**config.mk**
```make
export PLATFORM = asap7
export DESIGN_NAME = uart_rx_flat
export DESIGN_NICKNAME = d
export VERILOG_FILES = /design/src/rtl/uart_rx_if.sv /design/src/rtl/uart_rx.sv /design/src/flat_wrapper.sv
export SDC_FILE = /design/constraint.sdc
export NUM_CORES = 1
export LEC_CHECK = 0
export ABC_AREA = 1
export ABC_CLOCK_PERIOD_IN_PS = 540
export BUFFER_PORTS_ARGS = -buffer_cell BUFx2_ASAP7_75t_R
export CAP_MARGIN = 30
export CORE_AREA = 1 1 8.5 8.7
export CORNER = BC
export CTS_CLUSTER_DIAMETER = 20
export DETAILED_ROUTE_END_ITERATION = 10
export DIE_AREA = 0 0 9.5 9.7
export HOLD_SLACK_MARGIN = 3.0
export PLACE_DENSITY = 0.95
export SLEW_MARGIN = 20
export SYNTH_ARGS = -nofsm -noshare
export SYNTH_HDL_FRONTEND = slang
export SYNTH_SLANG_ARGS = --single-unit
```
**constraint.sdc**
```tcl
# times in ps, capacitances in fF
create_clock -name clk -period 540 [get_ports clk]
set_input_delay 108 -clock clk [delete_from_list [all_inputs] [get_ports clk]]
set_output_delay 108 -clock clk [all_outputs]
set_load 5 [all_outputs]
```
**src/rtl/uart_rx_if.sv**
```systemverilog
// Word-side bundle of the UART receiver: the received word, its valid/ready handshake and the error strobes.
// The receiver drives the master modport; the consumer uses the slave modport.
interface uart_rx_if #(
    parameter int DATA_WIDTH = 8
);
    logic [DATA_WIDTH-1:0] data;
    logic                  valid;
    logic                  ready;
    logic                  frame_err;
    logic                  overrun;
`ifdef UART_RX_PARITY_EN
    logic                  parity_err;

    modport master (
        output data,
        output valid,
        output frame_err,
        output overrun,
        output parity_err,
        input  ready
    );

    modport slave (
        input  data,
        input  valid,
        input  frame_err,
        input  overrun,
        input  parity_err,
        output ready
    );
`else
    modport master (
        output data,
        output valid,
        output frame_err,
        output overrun,
        input  ready
    );

    modport slave (
        input  data,
        input  valid,
        input  frame_err,
        input  overrun,
        output ready
    );
`endif
endinterface

```
**src/rtl/uart_rx.sv**
```systemverilog
// UART receiver: 8N1 by default; UART_RX_PARITY_EN adds an even parity bit and parity_err. ready only drains the output word; a word finishing while one is pending is dropped with an overrun pulse.
// valid rises exactly 2+HALF_PULSE_WIDTH+(DATA_WIDTH+1)*PULSE_WIDTH edges (+PULSE_WIDTH with parity) after the first clk edge that samples rx_sig low.
module uart_rx #(
    parameter int DATA_WIDTH = 8,
    parameter int BAUD_RATE  = 115200,
    parameter int CLK_FREQ   = 200_000_000
) (
    input  logic      clk,
    input  logic      rstn,
    input  logic      rx_sig,
    uart_rx_if.master bus
);
    localparam int PULSE_WIDTH      = CLK_FREQ / BAUD_RATE;
    localparam int HALF_PULSE_WIDTH = PULSE_WIDTH / 2;
    localparam int CNT_W            = (PULSE_WIDTH > 2) ? $clog2(PULSE_WIDTH) : 1;
    localparam int BIT_W            = (DATA_WIDTH > 1) ? $clog2(DATA_WIDTH) : 1;

    localparam logic [CNT_W-1:0] FULL_RELOAD = CNT_W'(PULSE_WIDTH - 1);
    localparam logic [CNT_W-1:0] HALF_RELOAD = CNT_W'(HALF_PULSE_WIDTH - 1);
    localparam logic [BIT_W-1:0] LAST_BIT    = BIT_W'(DATA_WIDTH - 1);

    typedef enum logic [2:0] {
        S_IDLE,
        S_START,
        S_DATA,
`ifdef UART_RX_PARITY_EN
        S_PARITY,
`endif
        S_STOP,
        S_BREAK
    } state_t;

    state_t                r_state;
    state_t                w_next_state;

    logic                  r_sync1;
    logic                  r_sync2;
    logic                  w_rs;
    logic                  w_cnt_zero;

    logic [CNT_W-1:0]      r_clk_cnt;
    logic [CNT_W-1:0]      w_clk_cnt_nxt;
    logic [BIT_W-1:0]      r_bit_cnt;
    logic [BIT_W-1:0]      w_bit_cnt_nxt;
    logic [DATA_WIDTH-1:0] r_shreg;
    logic [DATA_WIDTH-1:0] w_shreg_nxt;

    logic [DATA_WIDTH-1:0] r_data;
    logic [DATA_WIDTH-1:0] w_data_nxt;
    logic                  r_valid;
    logic                  w_valid_nxt;
    logic                  r_frame_err;
    logic                  w_frame_err;
    logic                  r_overrun;
    logic                  w_overrun;
`ifdef UART_RX_PARITY_EN
    logic                  r_parity_err;
    logic                  w_parity_err;
`endif

    assign w_rs       = r_sync2;
    assign w_cnt_zero = (r_clk_cnt == '0);

    // Two-flop synchronizer; resets to the idle-high line level so reset never looks like a start bit.
    always_ff @(posedge clk) begin
        if (!rstn) begin
            r_sync1 <= 1'b1;
            r_sync2 <= 1'b1;
        end else begin
            r_sync1 <= rx_sig;
            r_sync2 <= r_sync1;
        end
    end

    always_ff @(posedge clk) begin
        if (!rstn) begin
            r_state <= S_IDLE;
        end else begin
            r_state <= w_next_state;
        end
    end

    always_comb begin
        w_next_state = r_state;
        case (r_state)
            S_IDLE: begin
                if (!w_rs) begin
                    w_next_state = S_START;
                end
            end
            S_START: begin
                if (w_cnt_zero) begin
                    w_next_state = w_rs ? S_IDLE : S_DATA;
                end
            end
            S_DATA: begin
                if (w_cnt_zero && (r_bit_cnt == LAST_BIT)) begin
`ifdef UART_RX_PARITY_EN
                    w_next_state = S_PARITY;
`else
                    w_next_state = S_STOP;
`endif
                end
            end
`ifdef UART_RX_PARITY_EN
            S_PARITY: begin
                if (w_cnt_zero) begin
                    w_next_state = S_STOP;
                end
            end
`endif
            S_STOP: begin
                // Returning to IDLE at mid-stop arms detection of a back-to-back start bit.
                if (w_cnt_zero) begin
                    w_next_state = w_rs ? S_IDLE : S_BREAK;
                end
            end
            S_BREAK: begin
                if (w_rs) begin
                    w_next_state = S_IDLE;
                end
            end
            default: w_next_state = S_IDLE;
        endcase
    end

    always_comb begin
        w_clk_cnt_nxt = r_clk_cnt;
        w_bit_cnt_nxt = r_bit_cnt;
        w_shreg_nxt   = r_shreg;
        w_data_nxt    = r_data;
        w_valid_nxt   = r_valid && !bus.ready;
        w_frame_err   = 1'b0;
        w_overrun     = 1'b0;
`ifdef UART_RX_PARITY_EN
        w_parity_err  = 1'b0;
`endif
        case (r_state)
            S_IDLE: begin
                if (!w_rs) begin
                    w_clk_cnt_nxt = HALF_RELOAD;
                end
            end
            S_START: begin
                if (!w_cnt_zero) begin
                    w_clk_cnt_nxt = r_clk_cnt - CNT_W'(1);
                end else if (!w_rs) begin
                    w_clk_cnt_nxt = FULL_RELOAD;
                    w_bit_cnt_nxt = '0;
                end
            end
            S_DATA: begin
                if (!w_cnt_zero) begin
                    w_clk_cnt_nxt = r_clk_cnt - CNT_W'(1);
                end else begin
                    w_shreg_nxt[r_bit_cnt] = w_rs;
                    w_clk_cnt_nxt          = FULL_RELOAD;
                    if (r_bit_cnt != LAST_BIT) begin
                        w_bit_cnt_nxt = r_bit_cnt + BIT_W'(1);
                    end
                end
            end
`ifdef UART_RX_PARITY_EN
            S_PARITY: begin
                if (!w_cnt_zero) begin
                    w_clk_cnt_nxt = r_clk_cnt - CNT_W'(1);
                end else begin
                    w_parity_err  = (w_rs != ^r_shreg);
                    w_clk_cnt_nxt = FULL_RELOAD;
                end
            end
`endif
            S_STOP: begin
                if (!w_cnt_zero) begin
                    w_clk_cnt_nxt = r_clk_cnt - CNT_W'(1);
                end else if (w_rs) begin
                    // A pending word consumed this very cycle frees the register for the new one.
                    if (!r_valid || bus.ready) begin
                        w_data_nxt  = r_shreg;
                        w_valid_nxt = 1'b1;
                    end else begin
                        w_overrun = 1'b1;
                    end
                end else begin
                    w_frame_err = 1'b1;
                end
            end
            S_BREAK: begin
                w_clk_cnt_nxt = '0;
            end
            default: begin
                w_clk_cnt_nxt = '0;
            end
        endcase
    end

    always_ff @(posedge clk) begin
        if (!rstn) begin
            r_clk_cnt    <= '0;
            r_bit_cnt    <= '0;
            r_shreg      <= '0;
            r_data       <= '0;
            r_valid      <= 1'b0;
            r_frame_err  <= 1'b0;
            r_overrun    <= 1'b0;
`ifdef UART_RX_PARITY_EN
            r_parity_err <= 1'b0;
`endif
        end else begin
            r_clk_cnt    <= w_clk_cnt_nxt;
            r_bit_cnt    <= w_bit_cnt_nxt;
            r_shreg      <= w_shreg_nxt;
            r_data       <= w_data_nxt;
            r_valid      <= w_valid_nxt;
            r_frame_err  <= w_frame_err;
            r_overrun    <= w_overrun;
`ifdef UART_RX_PARITY_EN
            r_parity_err <= w_parity_err;
`endif
        end
    end

    assign bus.data       = r_data;
    assign bus.valid      = r_valid;
    assign bus.frame_err  = r_frame_err;
    assign bus.overrun    = r_overrun;
`ifdef UART_RX_PARITY_EN
    assign bus.parity_err = r_parity_err;
`endif

endmodule

```
**src/flat_wrapper.sv**
```systemverilog
// flat-port wrapper written by rule: the top's interface ports become plain ports
module uart_rx_flat 
#(
    parameter int DATA_WIDTH = 8,
    parameter int BAUD_RATE  = 115200,
    parameter int CLK_FREQ   = 200_000_000
)
  (clk, rstn, rx_sig, bus_data, bus_valid, bus_frame_err, bus_overrun, bus_ready);
  uart_rx_if #(.DATA_WIDTH(DATA_WIDTH)) bus_i ();
  input  logic clk;
  input  logic rstn;
  input  logic rx_sig;
  output wire logic [$bits(bus_i.data)-1:0] bus_data;
  output wire logic [$bits(bus_i.valid)-1:0] bus_valid;
  output wire logic [$bits(bus_i.frame_err)-1:0] bus_frame_err;
  output wire logic [$bits(bus_i.overrun)-1:0] bus_overrun;
  input wire logic [$bits(bus_i.ready)-1:0] bus_ready;
  assign bus_data = bus_i.data;
  assign bus_valid = bus_i.valid;
  assign bus_frame_err = bus_i.frame_err;
  assign bus_overrun = bus_i.overrun;
  assign bus_i.ready = bus_ready;
  uart_rx #(.DATA_WIDTH(DATA_WIDTH), .BAUD_RATE(BAUD_RATE), .CLK_FREQ(CLK_FREQ)) u_core (.clk(clk), .rstn(rstn), .rx_sig(rx_sig), .bus(bus_i));
endmodule
```
==> impl_metrics.json <==
{
  "status": "finished, final reports clean",
  "placement.io_buffers": 14,
  "rr_startpoint": "u_core.r_clk_cnt[3]",
  "rows": 28,
  "gr-usage-all-layers_pct": 7.36,
  "die_w_um": 9.50,
  "register_area_um2": 11.1,
  "synth.area.top_cells": "DFFHQNx1 (32%), AOI21x1 (12%), OAI21x1 (9.7%)",
  "r2r_slack_ps": 280,
  "fin_cells": 355,
  "post_drt_wl_per_cell_um": 1.46,
  "cts_tree": "built",
  "wl_m3_um": 268,
  "tightest_slew_ps": 116,
  "clock-root-buffer": "BUFx2",
  "critPathLaunchType": "flip-flop",
  "worstSetupEndpointType": "flip-flop",
  "synth-main-ff-cell": "DFFHQNx1",
  "drv_cap": 0,
  "drive_gt1_share_pct": 20.7,
  "diodes": 0,
  "vdd_drop_max_mv": 3.83,
  "nFillCells": 266,
  "worstSetupPathType": "flip-flop to flip-flop",
  "fin_setup_tns_ps": 0,
  "nNetsFinal": 302,
  "synth_most_common_cell": "INVx1",
  "fmax_mhz": 3850,
  "crit_path_top_delay_cell": "OAI21x1",
  "cellLeakagePower_uw": 0.0231,
  "holdBufCountCts": 0,
  "pre_cts_slack_ps": 281,
  "drcViolationCount": 0,
  "initial_core_util_pct": 62.0,
  "grt_pass1_vias": 2139,
  "worstSetupPathDepth": 7,
  "drtIter0Drc": 33,
  "netlist_area_um2": 34.9,
  "viasPerCell": 6.26,
  "crit_fanout": 12,
  "setup.worst_path.end": "u_core.r_clk_cnt[1]",
  "path_clk_slew_ps": 29,
  "wl_m2_um": 203,
  "avgSynthCellArea_um2": 0.123,
  "synth_seq_cells": 38,
  "finalWirelength_um": 517,
  "synthDominantCellAreaShare_pct": 31.7,
  "powerDensity_mw_per_mm2": 15500,
  "areaGrowthSynthToFinish_pct": 8.77,
  "grt_max_degree": 19,
  "multi_input_area_um2": 20.5,
  "maxSlewHeadroom_pct": 63.7,
  "io_pins": 15,
  "cts_setup_buffers": 0,
  "gp_congestion": 0.542,
  "cp_num_buf_inv": 1,
  "fin_util_pct": 67.4,
  "period_share_pct": 48.1,
  "timing_hold_violations_final": 0,
  "cts_resized": 0,
  "syn_nets": 289,
  "synthTopCellsByCount": "INVx1 (45), DFFHQNx1 (38), AOI21x1 (36), NAND2x1 (32), OAI21x1 (29)",
  "worstPathCellList": "NAND2x1, NOR2x2, NAND3x1, OAI21x1, INVx1, OR2x2, AOI21x1",
  "finalClockSkew_ps": 4.06,
  "crit_family": "simple AND/OR/NAND/NOR gates",
  "cpPeakStageDelay_ps": 55,
  "die_y_um": 9.70,
  "numCtsBuffers": 5,
  "hold_path_depth": 1,
  "wl_m4_um": 35,
  "worst_ep_arrival_time_ps": 287,
  "maxSlewViolCount": 0,
  "firstDrtPassIters": 2,
  "clk_latency_ps": 41,
  "hold_path_class": "flip-flop to flip-flop",
  "cts.htree.levels": 2,
  "gr-total-overflow": 0,
  "rsz0062_at_grt": "no",
  "antenna_left": 0,
  "dp_hpwl_um": 403,
  "synth_cell_types": 28,
  "dp.cells": 347,
  "layout_min_cycle_time_ps": 260,
  "setup_violations": 0,
  "vias": 2222,
  "finalPower_uw": 588,
  "synth-seq-area-share_pct": 31.7,
  "grt_pass1_wl_um": 908,
  "syn-instance-count": 285,
  "dieArea_um2": 92.2,
  "startpoint": "u_core.r_clk_cnt[3]",
  "fin_ws_ps": 280,
  "synth_top_area_cell": "DFFHQNx1",
  "coreArea_um2": 56.3,
  "async_flop_share_pct": 0,
  "clock_path_buffers": 2,
  "cts_sinks": 38,
  "critical_path_required_ps": 567,
  "yosysWarnings": 1,
  "reg2regPathDepth": 7,
  "reg2reg_to": "u_core.r_clk_cnt[1]"
}
==> worst min path at each step <==
| stage | endpoint | start |
|---|---|---|
| 4_1_cts | u_core.r_sync2 | u_core.r_sync1 |
| 6_report | u_core.r_sync2 | u_core.r_sync1 |
| 2_1_floorplan | u_core.r_sync2 | u_core.r_sync1 |
| 3_3_place_gp | u_core.r_sync2 | u_core.r_sync1 |
| 5_1_grt | u_core.r_sync2 | u_core.r_sync1 |
| 3_5_place_dp | u_core.r_sync2 | u_core.r_sync1 |
==> cell usage in the layout, fill, tap and decap left out, types with 6 or more instances in the layout <==
master,n
AO21x1,7
INVx1,45
AND2x2,6
NOR2x1,20
OR3x1,7
NAND2x2,6
NAND2x1,32
AOI21x1,36
OAI21x1,29
OA21x2,6
BUFx2,19
NAND3x1,12
AND3x1,6
DFFHQNx1,38
==> layer usage <==
metal	vias to the layer above	part of all wire [%]	GRT usage, %
M1	933	-	-
M3	83	52	14.8
M7	-	0	0
M5	0	1.9	2.29
M4	10	6.8	1.71
M6	0	0	0
M2	1196	39	16.9
==> kinds of logic (layout without fill, tap and decap cells) <==
| family | count (synthesis) | in the layout | share of synthesized area (%) |
|---|---|---|---|
| buffers and inverters | 60 | 74 | 9.65 |
| XOR/XNOR | 4 | 4 | 1.84 |
| flip-flops | 38 | 38 | 31.7 |
| AND/OR/NAND/NOR | 105 | 105 | 31.6 |
| AO/OA/AOI/OAI | 78 | 78 | 25.2 |
==> layout make-up <==
| cell class | count | share of cell area, % |
|---|---|---|
| flip-flops and latches | 38 | 29.2 |
| repair buffers | 16 | 3.61 |
| well taps | 56 | 4.30 |
| clock buffers | 8 | 3.03 |
| inverters | 50 | 5.99 |
| multi-input cells | 187 | 53.9 |
==> where the power goes <==
part	internal, µW	switching (µW)
Combinational	110	228
Sequential	136	21.2
Clock	54.0	38.1
==> state kept, by name, indices dropped and copies added (netlist names) <==
name / cells
u_core.bus.data: 8
u_core.bus.frame_err: 1
u_core.bus.overrun: 1
u_core.bus.valid: 1
u_core.r_bit_cnt: 3
u_core.r_clk_cnt: 11
u_core.r_shreg: 8
u_core.r_state: 3
u_core.r_sync1: 1
u_core.r_sync2: 1
==> through the flow <==
step                hold slack [ps]  instance area, µm²
floorplan                      30.4                34.9
global placement               31.5                36.5
detailed placement             31.3                36.8
CTS                            32.3                38.0
global route                   33.3                38.0
finish                         32.2                38.0
Power figures use the tool's default switching activity.
